### src/rtl/razor_pkg.sv
// ---------------------------------------------------------------------------
// razor_pkg
// Shared types, constants and helpers for the Razor-protected pipeline stages
// of the fully parallel turbo decoder.
//   razor_state_t : recovery FSM states (RUN, RECOVER, FAULT)
//   ERRCNT_W      : width of the saturating error counter output
//   bit_clip()    : signed saturation to a given bit width, common to all
//                   pipe stages so that every stage clips identically
// ---------------------------------------------------------------------------
package razor_pkg;

  typedef enum logic [1:0] {
    RUN     = 2'd0,
    RECOVER = 2'd1,
    FAULT   = 2'd2
  } razor_state_t;

  localparam int ERRCNT_W = 8;

  // Saturate a signed value into the signed range of 'width' bits.
  function automatic logic signed [31:0] bit_clip(input logic signed [31:0] value,
                                                  input int                 width);
    logic signed [31:0] hi_v;
    logic signed [31:0] lo_v;
    logic signed [31:0] res_v;
    hi_v = (32'sd1 <<< (width - 1)) - 32'sd1;
    lo_v = -(32'sd1 <<< (width - 1));
    if (value > hi_v) begin
      res_v = hi_v;
    end else if (value < lo_v) begin
      res_v = lo_v;
    end else begin
      res_v = value;
    end
    return res_v;
  endfunction

endpackage

### src/rtl/razor_shadow_cmp.sv
// ---------------------------------------------------------------------------
// razor_shadow_cmp
// Shadow latch, mismatch comparator and correction mux for the top
// RAZOR_BITS of a Razor-protected register.
// Ports:
//   Clock      in  system clock (latch is transparent while Clock is high)
//   nReset     in  async active-low reset of the shadow latch
//   latch_open in  qualifier for transparency (check phase, no stall, RUN)
//   check_en   in  comparison enable (no stall, RUN); mismatch forced 0 else
//   calc_top   in  late-settling top bits of the combinational result
//   reg_top    in  top bits currently held by the main register
//   fixed_top  out corrected top bits (shadow on mismatch, else reg_top)
//   mismatch   out shadow and main register disagree
// ---------------------------------------------------------------------------
module razor_shadow_cmp #(
  parameter int RAZOR_BITS = 2
) (
  input  logic                  Clock,
  input  logic                  nReset,
  input  logic                  latch_open,
  input  logic                  check_en,
  input  logic [RAZOR_BITS-1:0] calc_top,
  input  logic [RAZOR_BITS-1:0] reg_top,
  output logic [RAZOR_BITS-1:0] fixed_top,
  output logic                  mismatch
);

  logic                  shadow_en_s;
  logic [RAZOR_BITS-1:0] shadow_r;

  // The shadow samples during the high phase of the check cycle, i.e. later
  // than the main flop, so it holds the value the slow path finally settled to.
  assign shadow_en_s = Clock & latch_open;

  // Level-sensitive shadow storage with async clear.
  always_latch begin
    if (!nReset) begin
      shadow_r <= {RAZOR_BITS{1'b0}};
    end else if (shadow_en_s) begin
      shadow_r <= calc_top;
    end
  end

  assign mismatch  = check_en & (shadow_r != reg_top);
  assign fixed_top = mismatch ? shadow_r : reg_top;

endmodule

### src/rtl/ext_pipe_razor_multi.sv
// ---------------------------------------------------------------------------
// ext_pipe_razor_multi
// Razor-protected extrinsic pipeline stage of the fully parallel turbo
// decoder. Computes
//   be = clip_M( max(eps3, eps4+ba2) - max(eps1, eps2+ba2) )
// and registers it on capture edges (Enable=1). The top RAZOR_BITS of the
// result are re-sampled by a shadow latch during the check phase (Enable=0);
// on disagreement the register is corrected in place, the stage spends one
// capture period in RECOVER, and after MAX_RETRY consecutive erroneous
// periods it locks into FAULT until reset/clear.
// Optional feature: define RAZOR_ERRCNT_EN to build the saturating error
// counter behind Err_Count; otherwise Err_Count is tied to zero.
// Ports:
//   Clock          in  system clock
//   nReset         in  async active-low reset
//   nClear         in  async active-low clear (same effect as nReset)
//   Enable         in  1 = capture phase, 0 = check phase
//   Error_previous in  stall from the upstream stage
//   ba2            in  N-bit signed a-priori term
//   epsilon        in  4 x (M+1)-bit signed terms, indices [4:1]
//   be_DFF         out M-bit signed registered extrinsic value
//   Error_current  out stall to the downstream stage
//   Fault          out sticky fault flag
//   Err_Count      out saturating count of detected errors
// ---------------------------------------------------------------------------
module ext_pipe_razor_multi
  import razor_pkg::*;
#(
  parameter int N          = 5,
  parameter int M          = 6,
  parameter int RAZOR_BITS = 2,
  parameter int MAX_RETRY  = 3
) (
  input  logic                Clock,
  input  logic                nReset,
  input  logic                nClear,
  input  logic                Enable,
  input  logic                Error_previous,
  input  logic [N-1:0]        ba2,
  input  logic [4:1][M:0]     epsilon,
  output logic [M-1:0]        be_DFF,
  output logic                Error_current,
  output logic                Fault,
  output logic [ERRCNT_W-1:0] Err_Count
);

  localparam int RW = $clog2(MAX_RETRY + 1);

  // -------------------------------------------------------------------------
  // Reset / stall
  // -------------------------------------------------------------------------
  logic rst_all_n_s;
  logic stall_s;

  assign rst_all_n_s = nReset & nClear;
  assign stall_s     = Error_previous;

  // -------------------------------------------------------------------------
  // Combinational datapath (M+2 bit intermediate sums cannot overflow)
  // -------------------------------------------------------------------------
  logic signed [N-1:0] ba2_s;
  logic signed [M:0]   eps1_s;
  logic signed [M:0]   eps2_s;
  logic signed [M:0]   eps3_s;
  logic signed [M:0]   eps4_s;
  logic signed [M+1:0] ba2_x_s;
  logic signed [M+1:0] eps1_x_s;
  logic signed [M+1:0] eps3_x_s;
  logic signed [M+1:0] e2b_s;
  logic signed [M+1:0] e4b_s;
  logic signed [M+1:0] a_s;
  logic signed [M+1:0] b_s;
  logic signed [M+2:0] d_s;
  logic [M-1:0]        be_calc_s;

  assign ba2_s  = ba2;
  assign eps1_s = epsilon[1];
  assign eps2_s = epsilon[2];
  assign eps3_s = epsilon[3];
  assign eps4_s = epsilon[4];

  assign ba2_x_s  = (M+2)'(ba2_s);
  assign eps1_x_s = (M+2)'(eps1_s);
  assign eps3_x_s = (M+2)'(eps3_s);
  assign e2b_s    = (M+2)'(eps2_s) + ba2_x_s;
  assign e4b_s    = (M+2)'(eps4_s) + ba2_x_s;

  assign a_s = (eps1_x_s > e2b_s) ? eps1_x_s : e2b_s;
  assign b_s = (eps3_x_s > e4b_s) ? eps3_x_s : e4b_s;
  assign d_s = (M+3)'(b_s) - (M+3)'(a_s);

  assign be_calc_s = M'(bit_clip(32'(d_s), M));

  // -------------------------------------------------------------------------
  // State and main register
  // -------------------------------------------------------------------------
  razor_state_t        state_r;
  logic [M-1:0]        be_r;
  logic [RW-1:0]       retry_r;
  logic                fault_r;

  logic                run_s;
  logic                latch_open_s;
  logic                check_en_s;
  logic                mismatch_s;
  logic [RAZOR_BITS-1:0] fixed_top_s;
  logic [M-1:0]        be_fix_s;
  logic                take_err_s;
  logic                last_try_s;

  assign run_s        = (state_r == RUN);
  assign check_en_s   = ~stall_s & run_s;
  assign latch_open_s = ~Enable & check_en_s;

  razor_shadow_cmp #(
    .RAZOR_BITS (RAZOR_BITS)
  ) u_shadow_cmp (
    .Clock      (Clock),
    .nReset     (rst_all_n_s),
    .latch_open (latch_open_s),
    .check_en   (check_en_s),
    .calc_top   (be_calc_s[M-1 -: RAZOR_BITS]),
    .reg_top    (be_r[M-1 -: RAZOR_BITS]),
    .fixed_top  (fixed_top_s),
    .mismatch   (mismatch_s)
  );

  // Corrected register image: shadow replaces the top bits, lower bits kept.
  always_comb begin
    be_fix_s                     = be_r;
    be_fix_s[M-1 -: RAZOR_BITS]  = fixed_top_s;
  end

  // mismatch_s is already masked by stall and non-RUN states.
  assign take_err_s = ~Enable & mismatch_s;
  assign last_try_s = (({1'b0, retry_r} + {{RW{1'b0}}, 1'b1}) == (RW+1)'(MAX_RETRY));

  // Recovery FSM together with the main register, retry counter and fault flag.
  always_ff @(posedge Clock or negedge rst_all_n_s) begin
    if (!rst_all_n_s) begin
      state_r <= RUN;
      be_r    <= {M{1'b0}};
      retry_r <= {RW{1'b0}};
      fault_r <= 1'b0;
    end else begin
      case (state_r)
        RUN: begin
          if (!stall_s) begin
            if (Enable) begin
              be_r <= be_calc_s;
            end else if (take_err_s) begin
              be_r    <= be_fix_s;
              retry_r <= retry_r + RW'(1'b1);
              if (last_try_s) begin
                state_r <= FAULT;
                fault_r <= 1'b1;
              end else begin
                state_r <= RECOVER;
              end
            end else begin
              retry_r <= {RW{1'b0}};
            end
          end
        end
        RECOVER: begin
          // The capture edge after a correction is spent re-aligning, not capturing.
          if (!stall_s && Enable) begin
            state_r <= RUN;
          end
        end
        FAULT: begin
          fault_r <= 1'b1;
        end
        default: begin
          state_r <= FAULT;
          fault_r <= 1'b1;
        end
      endcase
    end
  end

  assign be_DFF        = be_r;
  assign Fault         = fault_r;
  assign Error_current = mismatch_s | (state_r == RECOVER) | (state_r == FAULT);

  // -------------------------------------------------------------------------
  // Optional saturating error counter
  // -------------------------------------------------------------------------
`ifdef RAZOR_ERRCNT_EN
  logic [ERRCNT_W-1:0] err_cnt_r;

  // Count every RUN->RECOVER / RUN->FAULT transition, saturating at all-ones.
  always_ff @(posedge Clock or negedge rst_all_n_s) begin
    if (!rst_all_n_s) begin
      err_cnt_r <= {ERRCNT_W{1'b0}};
    end else if (take_err_s && (err_cnt_r != {ERRCNT_W{1'b1}})) begin
      err_cnt_r <= err_cnt_r + ERRCNT_W'(1'b1);
    end
  end

  assign Err_Count = err_cnt_r;
`else
  assign Err_Count = {ERRCNT_W{1'b0}};
`endif

endmodule

### config.mk
export PLATFORM = asap7
export DESIGN_NAME = ext_pipe_razor_multi
export DESIGN_NICKNAME = d
export VERILOG_FILES = /design/src/rtl/razor_pkg.sv /design/src/rtl/razor_shadow_cmp.sv /design/src/rtl/ext_pipe_razor_multi.sv
export SDC_FILE = /design/constraint.sdc
export NUM_CORES = 1
export LEC_CHECK = 0
export BUFFER_PORTS_ARGS = -buffer_cell BUFx2_ASAP7_75t_R
export CORE_MARGIN = 2
export CORE_UTILIZATION = 35
export CORNER = TC
export CTS_BUF_LIST = BUFx16f_ASAP7_75t_R
export DETAILED_ROUTE_END_ITERATION = 8
export SLEW_MARGIN = 20
export SYNTH_ARGS = -nofsm -noshare
export SYNTH_HDL_FRONTEND = slang
export SYNTH_SLANG_ARGS = --single-unit
### constraint.sdc
# times in ps, capacitances in fF
create_clock -name Clock -period 1820 [get_ports Clock]
set_input_delay 182 -clock Clock [delete_from_list [all_inputs] [get_ports Clock]]
set_output_delay 182 -clock Clock [all_outputs]
set_load 0.5 [all_outputs]
==> reports/qor.yml, run 1 <==
postSynth.asyncResetShare: 0.846
most-common-layout-cells: "BUFx2, INVx1, AO21x1, BUFx3, NAND2x1"
final_common_cell: "BUFx2"
p_per_area_nw_per_um2: 2090
crit_required_ps: 829
peakVddDrop_uv: 1110
place_area_um2: 42.6
max_cap_violations: 0
synth_area_leaders: "DFFASRHQNx1, AO21x1, XNOR2x2"
grt_start_max_net_pins: 16
gp_congestion: 0.559
cts_tree: "done"
worst_hold_path_type: "flop to flop"
drive_above_1_share: 0.428
fin_area_um2: 46.2
synth-seq-cells: 13
netlist_instances: 315
synth_area_per_cell_um2: 0.115
critPathLaunchType: "primary input"
insertion_delay_ps: 100
worst-setup-path-type: "primary input to latch"
grt_use_total: 0.0528
fillers: 553
grt_pass1_vias: 3042
num_io_pins: 54
path_max_fanout: 8
via_per_inst: 6.89
num_vias: 3233
area_growth_pct: 28.1
power.leakage_uw: 0.0372
synth_area_um2: 36.1
ys.flop_type: "DFFASRHQNx1"
yosys.area.top_type: "DFFASRHQNx1"
initial_core_util: 0.358
grt_use_m3: 0.110
hold_viol_final: 0
post_cts_resized: 0
slew_headroom: 0.679
setup-tns-final_ps: 0
slew_violations: 0
outcome: "complete, no violations"
postCtsSetupRepairBufs: 0
port_buffers: 45
grt_use_m4: 0.0221
firstDrtPassIters: 4
drt-initial-drc-count: 56
n_antenna_cell: 0
remaining_drc_errors: 0
yosysWarnings: 1
synth_top_area_share: 0.116
core-area_um2: 101
holdBufCountCts: 0
nNetsFinal: 439
path_clk_slew_ps: 8
worst_slew_pin_slew_ps: 103
ant_nets: 0
setup_violations: 0
critPathArrivalTime_ps: 829
die_area_um2: 200
grt_pass1_wl_um: 1370
end_kind: "latch"
fp.dieH_um: 14.2
rsz0062_at_grt: "false"
grt.m2_usage: 0.102
routed_wl_um: 862
overflow: 0
grt-busiest-layer: "M3"
ys_types: 46
wl_per_cell_um: 1.84
fin_worst_skew_ps: 16.0
die_x_um: 14.2
fp-row-count: 37
dp_hpwl_um: 728
## worst paths after layout
kind / from / endpoint / slack, ps / cells after the start
hold / removal: be_DFF[1] / be_DFF[1] / 58 / 1
setup reg to reg: u_shadow_cmp.shadow_r[0] / Fault / 863 / 7
hold reg to reg: be_DFF[1] / be_DFF[1] / 58 / 1
min in group asynchronous: nClear / be_DFF[5] / 132 / 3
setup / recovery: ba2[0] / u_shadow_cmp.shadow_r[0] / 0 / 22
max in group asynchronous: nReset / be_DFF[0] / 1660 / 3
## sequential cells by signal (all words and copies together) (netlist names)
| register | cells |
|---|---|
| u_shadow_cmp.shadow_r | 2 |
| state_r | 2 |
| be_DFF | 6 |
| retry_r | 2 |
| Fault | 1 |
## logic make-up after synthesis
logic type,count (synthesis),synth area share
other,2,0.00242
xor gates and xnor gates,20,0.0901
buffers and inverters,56,0.0917
adders and majority gates,13,0.0574
DFF,11,0.116
and+or+nand+nor,106,0.278
AOI/OAI and AO/OA,105,0.352
latches,2,0.0121
## metal layers
layer,up-vias,routed length [um]
M1,1257,-
M2,1763,313
M3,162,431
M4,49,71
M5,2,45
M6,0,0
M7,-,0
## through the flow
step / setup slack (ps) / hold WS (ps) / power, uW / std cells / util
finish: 0 / 57.9 / 96.7 / 469 / 0.458
global route: 0 / 58.7 / 100 / 469 / 0.458
CTS: 0 / 58.1 / 97.0 / 469 / 0.458
detailed placement: 0 / 57.5 / 59.2 / 457 / 0.423
global placement: 0 / 57.2 / 58.9 / 457 / 0.423
floorplan: 0 / 55.2 / 47.8 / 332 / -
## cell type report
type / count / area, um^2 / share of cell area
multi-input cells: 244 / 28.1 / 0.607
repair buffers: 67 / 5.21 / 0.113
flip-flops and latches: 13 / 4.61 / 0.0997
clock buffers: 11 / 3.53 / 0.0763
well taps: 74 / 2.16 / 0.0467
inverters: 40 / 1.76 / 0.0382
tie cells: 19 / 0.831 / 0.0180
clock inverters: 1 / 0.0583 / 0.00126
## Yosys cell counts (3+ instances only)
| library cell | instances |
|---|---|
| OA21x2 | 17 |
| BUFx6f | 5 |
| FAx1 | 5 |
| XOR2x2 | 6 |
| DFFASRHQNx1 | 11 |
| MAJx2 | 8 |
| AOI211x1 | 3 |
| AOI221x1 | 3 |
| OAI21x1 | 13 |
| AND3x1 | 15 |
| AND4x1 | 6 |
| BUFx2 | 10 |
| OR4x1 | 4 |
| OR3x1 | 17 |
| XNOR2x2 | 11 |
| NAND2x1 | 18 |
| AOI21x1 | 6 |
| INVx1 | 39 |
| AO221x1 | 5 |
| AO22x2 | 3 |
| AOI22x1 | 7 |
| AND5x1 | 3 |
| AO22x1 | 6 |
| OR2x2 | 12 |
| NOR2x1 | 9 |
| AND2x2 | 13 |
| AO21x1 | 24 |
| NOR3x1 | 3 |
| OA211x2 | 10 |
## worst max-delay path: stages
cell and delay, ps:
BUFx2 20, AND2x2 24, FAx1 25, INVx1 16, MAJx2 30, MAJx2 31
OA21x2 26, OAI21x1 17, FAx1 66, NAND2x1 19, AO32x1 39, AOI22x1 44
OR3x1 30, AO221x1 29, INVx1 17, FAx1 31, AOI211x1 27, OA211x2 36
OR5x1 45, OR3x1 34, AO21x1 27, AOI21x1 12
## where the power goes
group | switching [uW] | total (uW) | internal, uW
Combinational | 26.1 | 53.5 | 27.4
Clock | 6.59 | 37.5 | 30.9
Sequential | 0.190 | 5.66 | 5.47
Total | 32.9 | 96.7 | 63.8
Note: power is estimated with default switching activity, not from simulation.
==> inputs of run 2 (changes only) <==
--- a/config.mk
+++ b/config.mk
@@ -11,7 +11,9 @@
 export CORNER = TC
 export CTS_BUF_LIST = BUFx16f_ASAP7_75t_R
 export DETAILED_ROUTE_END_ITERATION = 8
+export PLACE_DENSITY_LB_ADDON = 0.05
 export SLEW_MARGIN = 20
 export SYNTH_ARGS = -nofsm -noshare
 export SYNTH_HDL_FRONTEND = slang
 export SYNTH_SLANG_ARGS = --single-unit
+export TNS_END_PERCENT = 1
==> run 2 against run 1 <==
  * Wire length grew 1.6%
  * Die area unchanged
  * Sequential share of layout area about the same
  * Sequential power about the same
==> reports/qor.yml, run 2 (synthesized netlist as in run 1, its figures left out) <==
port_buffers: 45  # unchanged
holdBufCountCts: 0  # unchanged
cts_tree: "done"
rsz0062_at_grt: "false"
peakVddDrop_uv: 991  # -11%
hold_viol_final: 0  # unchanged
path_max_fanout: 8  # unchanged
swShare: 0.340  # about the same
largest_reg_flops: 6  # unchanged
core-area_um2: 101  # unchanged
critPathLaunchType: "primary input"
setup-tns-final_ps: 0  # unchanged
comb_power_share: 0.551  # -0.002
num_vias: 3099  # -4.1%
setup_violations: 0  # unchanged
area_growth_pct: 27.8
final_common_cell: "BUFx2"
overflow: 0  # unchanged
grt_pass1_vias: 2889  # -5.0%
worst-setup-path-type: "primary input to latch"
grt_pass1_wl_um: 1390  # +1.3%
worst_hold_path_type: "flop to flop"
slew_headroom: 0.645  # -0.0340
r2r.worst_path.cells: 7  # unchanged
p_sw_uw: 32.6  # -0.76%
outcome: "complete, no violations"
ff2ff_setup_slack_ps: 848  # -15 ps
whs_path_depth: 1  # unchanged
via_per_inst: 6.62  # -3.9%
dp_hpwl_um: 764  # +4.9%
seqPwrFrac: 0.059  # about the same
path_clk_slew_ps: 8  # about the same
timing.rr.start: "u_shadow_cmp.shadow_r[0]"
holdPathEnd: "be_DFF[1]"
fin_area_um2: 46.1  # -0.22%
hp-start: "be_DFF[1]"
slew_violations: 0  # unchanged
drt-initial-drc-count: 84  # +50%
power.leakage_uw: 0.0370  # -0.36%
r2r_end: "Fault"
wl_per_cell_um: 1.87  # +1.8%
remaining_drc_errors: 0  # unchanged
grt_start_max_net_pins: 16  # unchanged
fin_worst_skew_ps: 16.5  # +0.486 ps
p_per_area_nw_per_um2: 2080  # -0.57%
n_antenna_cell: 0  # unchanged
die_area_um2: 200  # unchanged
nNetsFinal: 438  # -0.23%
fp-row-count: 37  # unchanged
critPathArrivalTime_ps: 847  # +18 ps
fillers: 548  # -0.90%
worst_slew_pin_slew_ps: 114  # +10.9 ps
clockPowerShare: 0.390  # +0.002
post_cts_resized: 0  # unchanged
whs_ps: 56.7  # -1.20 ps
ant_nets: 0  # unchanged
crit_required_ps: 847  # +18 ps
die_x_um: 14.2  # unchanged
max_cap_violations: 0  # unchanged
intPower_uw: 63.3  # -0.80%
grt_use_total: 0.0539  # +0.00111
drive_above_1_share: 0.424  # -0.00399
most-common-layout-cells: "BUFx2, INVx1, AO21x1, BUFx3, NAND2x1"
fp.dieH_um: 14.2  # unchanged
initial_core_util: 0.358  # unchanged
firstDrtPassIters: 3  # -1
end_kind: "latch"
place_area_um2: 42.6  # -0.21%
num_io_pins: 54  # unchanged
gp_congestion: 0.577  # +3.1%
postCtsSetupRepairBufs: 0  # unchanged
insertion_delay_ps: 101  # about the same
routed_wl_um: 876  # +1.6%
-- run 2: cell types whose count changed in the layout (fill, tap and decap cells not counted) --
cell,previous run,this run
BUFx3,22,21
INVx1,39,40
INVx2,2,1
-- run 2: worst max-delay path: stages --
cell      delay, ps
BUFx2            20
AND2x2           23
FAx1             32
INVx1            21
MAJx2            36
AO21x1           23
OA21x2           26
FAx1             99
NAND2x1          42
AO22x2           41
AND3x1           32
AO221x1          25
INVx1            16
FAx1             31
AOI211x1         27
OA211x2          36
OR5x1            46
OR3x1            41
AO21x1           30
AOI21x1          12
-- run 2: stage by stage --
step                total power [uW]  setup WS, ps   util  instances
CTS                             96.7             0  0.457        468
finish                          95.9             0  0.457        468
detailed placement              58.9             0  0.422        456
global route                    99.7             0  0.457        468
floorplan                       47.8             0      -        332
global placement                59.0             0  0.422        456
-- run 2: area by class of cell --
class                      count  area [um^2]  area share
inverter                      40         1.76      0.0382
clock buffer                  11         3.53      0.0765
multi-input combinational    244         28.1       0.609
clock inverter                 1       0.0437    0.000948
sequential                    13         4.61      0.0999
tie                           19        0.831      0.0180
tap                           74         2.16      0.0468
timing repair buffer          66         5.12       0.111
-- run 2: worst max path at each step --
stage,from,endpoint,slack [ps],depth (start not counted)
6_report,epsilon[7],u_shadow_cmp.shadow_r[0],0,20
5_1_grt,ba2[0],u_shadow_cmp.shadow_r[0],0,20
4_1_cts,epsilon[7],u_shadow_cmp.shadow_r[0],0,20
3_5_place_dp,epsilon[7],u_shadow_cmp.shadow_r[0],0,20
3_3_place_gp,epsilon[7],u_shadow_cmp.shadow_r[0],0,20
2_1_floorplan,ba2[0],u_shadow_cmp.shadow_r[0],0,21
-- run 2: per-layer routing --
| layer | track usage | wire (um) | vias to the layer above |
|---|---|---|---|
| M1 | - | - | 1255 |
| M2 | 0.112 | 338 | 1671 |
| M3 | 0.108 | 425 | 131 |
| M4 | 0.0233 | 76 | 42 |
| M5 | 0.0194 | 36 | 0 |
| M6 | 0 | 0 | 0 |
| M7 | 0 | 0 | - |
-- run 2: power by group through the flow --
stage | Sequential [uW] | Clock, uW | Combinational [uW]
after floorplan | 5.70 | 0.0348 | 42.0
after global placement | 5.73 | 0.0347 | 53.2
after detailed placement | 5.72 | 0.0347 | 53.2
after CTS | 5.64 | 37.7 | 53.3
after global routing | 5.65 | 38.2 | 55.9
final | 5.64 | 37.4 | 52.8
==> inputs of run 3 (changes only) <==
--- a/config.mk
+++ b/config.mk
@@ -6,12 +6,13 @@
 export NUM_CORES = 1
 export LEC_CHECK = 0
 export BUFFER_PORTS_ARGS = -buffer_cell BUFx2_ASAP7_75t_R
+export CORE_ASPECT_RATIO = 1.75
 export CORE_MARGIN = 2
 export CORE_UTILIZATION = 35
 export CORNER = TC
 export CTS_BUF_LIST = BUFx16f_ASAP7_75t_R
 export DETAILED_ROUTE_END_ITERATION = 8
-export PLACE_DENSITY_LB_ADDON = 0.05
+export PLACE_DENSITY = 0.54
 export SLEW_MARGIN = 20
 export SYNTH_ARGS = -nofsm -noshare
 export SYNTH_HDL_FRONTEND = slang
==> constraint.sdc (replaced) <==
# times in ps, capacitances in fF
create_clock -name Clock -period 2000 [get_ports Clock]
set_input_delay 200 -clock Clock [delete_from_list [all_inputs] [get_ports Clock]]
set_output_delay 200 -clock Clock [all_outputs]
set_load 0.5 [all_outputs]
==> run 3 against run 2 <==
  * Register-to-register slack improved by 160 ps
  * Critical path type unchanged
  * Cell count grew 6.4%
  * Combinational power decreased by 6.6%
  * Critical endpoint unchanged
  * Sequential share of layout area shrank 0.27 points
  * Worst hold slack improved by 0.27 ps
  * Total power is 7.5% lower
  * Largest power group unchanged
==> reports/qor.yml, run 3 (synthesized netlist as in run 1, its figures left out) <==
via_per_inst: 6.10  # -7.9%
wl_m4_um: 50  # -34%
hp-start: "be_DFF[0]"
port_buffers: 45  # unchanged
gp_congestion: 0.548  # -4.9%
hold_viol_final: 0  # unchanged
setup-tns-final_ps: 0  # unchanged
dr_wl_m3_um: 547  # +29%
whs_ps: 57.0  # +0.273 ps
cts_tree: "done"
holdBufCountCts: 0  # unchanged
num_io_pins: 54  # unchanged
r2r.worst_path.cells: 7  # unchanged
grt_use_total: 0.0539  # about the same
worst-setup-path-type: "primary input to latch"
pre_cts_slack_ps: 0  # unchanged
fin_worst_skew_ps: 14.8  # -1.66 ps
path_max_fanout: 8  # unchanged
nNetsFinal: 444  # +1.4%
end_kind: "latch"
remaining_drc_errors: 0  # unchanged
final_common_cell: "BUFx2"
utilization: 0.471  # +0.0135
ff2ff_setup_slack_ps: 1010  # +162 ps
worst_slew_pin_slew_ps: 109  # -4.73 ps
wl_per_cell_um: 1.78  # -5.2%
grt_pass1_vias: 3039  # +5.2%
path_clk_slew_ps: 8  # about the same
post_cts_resized: 0  # unchanged
m2Wirelength_um: 239  # -29%
ant_nets: 0  # unchanged
critPathArrivalTime_ps: 864  # +17 ps
worst_hold_path_type: "flop to flop"
whs_path_depth: 1  # unchanged
postCtsSetupRepairBufs: 0  # unchanged
outcome: "complete, no violations"
p_per_area_nw_per_um2: 1870  # -10%
num_vias: 3038  # -2.0%
firstDrtPassIters: 4  # +1
overflow: 0  # unchanged
area_growth_pct: 31.4
die_area_um2: 204  # +1.6%
grt_pass1_wl_um: 1400  # +1.2%
setup_violations: 0  # unchanged
r2r_end: "Fault"
peakVddDrop_uv: 614  # -38%
n_antenna_cell: 0  # unchanged
timing.rr.start: "u_shadow_cmp.shadow_r[0]"
total_power_uw: 88.7  # -7.5%
routed_wl_um: 884  # +0.91%
core-area_um2: 101  # -0.14%
largest_reg_flops: 6  # unchanged
grt_start_max_net_pins: 16  # unchanged
most-common-layout-cells: "BUFx2, INVx1, BUFx3, AO21x1, NAND2x1"
drt-initial-drc-count: 32  # -62%
initial_core_util: 0.358  # +0.000518
insertion_delay_ps: 99  # -2 ps
fp.dieH_um: 17.4  # +23%
fp-row-count: 49  # +32%
max_cap_violations: 0  # unchanged
critPathLaunchType: "primary input"
crit_required_ps: 864  # +17 ps
holdPathEnd: "be_DFF[0]"
die_x_um: 11.7  # -18%
slew_headroom: 0.660  # +0.0148
worst_slack_ps: 0  # unchanged
slew_violations: 0  # unchanged
dp_hpwl_um: 802  # +5.0%
drive_above_1_share: 0.435  # +0.0111
power.leakage_uw: 0.0378  # +2.0%
rsz0062_at_grt: "false"
[run 3: layout make-up]
| cell class | count | area [um^2] |
|---|---|---|
| multi-input combinational | 244 | 28.1 |
| sequential | 13 | 4.61 |
| tie | 19 | 0.831 |
| tap | 98 | 2.86 |
| inverter | 40 | 1.76 |
| clock buffer | 11 | 3.53 |
| fill | 553 | 53.3 |
| clock inverter | 1 | 0.0583 |
| timing repair buffer | 72 | 5.70 |
[run 3: per-layer routing]
metal,share of wire,global-route usage
M6,0,0
M5,0.052,0.0246
M2,0.27,0.0737
M3,0.62,0.139
M7,0,0
M4,0.057,0.0187
[run 3: worst max path at each step]
stage	start	to	slack (ps)	depth (start not counted)
after floorplan	ba2[0]	u_shadow_cmp.shadow_r[0]	0	21
after global placement	ba2[0]	u_shadow_cmp.shadow_r[0]	0	23
after detailed placement	ba2[0]	u_shadow_cmp.shadow_r[0]	0	23
after CTS	ba2[0]	u_shadow_cmp.shadow_r[0]	0	23
after global routing	ba2[0]	u_shadow_cmp.shadow_r[0]	0	23
final	ba2[0]	u_shadow_cmp.shadow_r[0]	0	23
[run 3: stage by stage]
step	instance area, um^2	instances
floorplan	36.8	332
global placement	43.8	486
detailed placement	43.8	486
CTS	47.4	498
global route	47.4	498
finish	47.4	498
[run 3: worst max-delay path, cell delays in order]
cell and delay [ps]:
BUFx2 19, AND2x2 23, FAx1 29, INVx1 16, MAJx2 33, MAJx2 32
OA21x2 26, OAI21x1 15, FAx1 55, BUFx3 28, NAND2x1 11, AO32x1 37
AOI22x1 44, OR3x1 30, AO221x1 29, INVx1 17, FAx1 30, AOI211x1 27
OA211x2 36, OR5x1 45, OR3x1 34, AO21x1 27, AOI21x1 12
[run 3: report_power, final]
part	leakage [uW]	switching (uW)	internal [uW]
sequential	0.00215	0.162	4.97
clock	0.00617	6.14	28.2
combinational	0.0295	23.9	25.3
total	0.0378	30.2	58.5
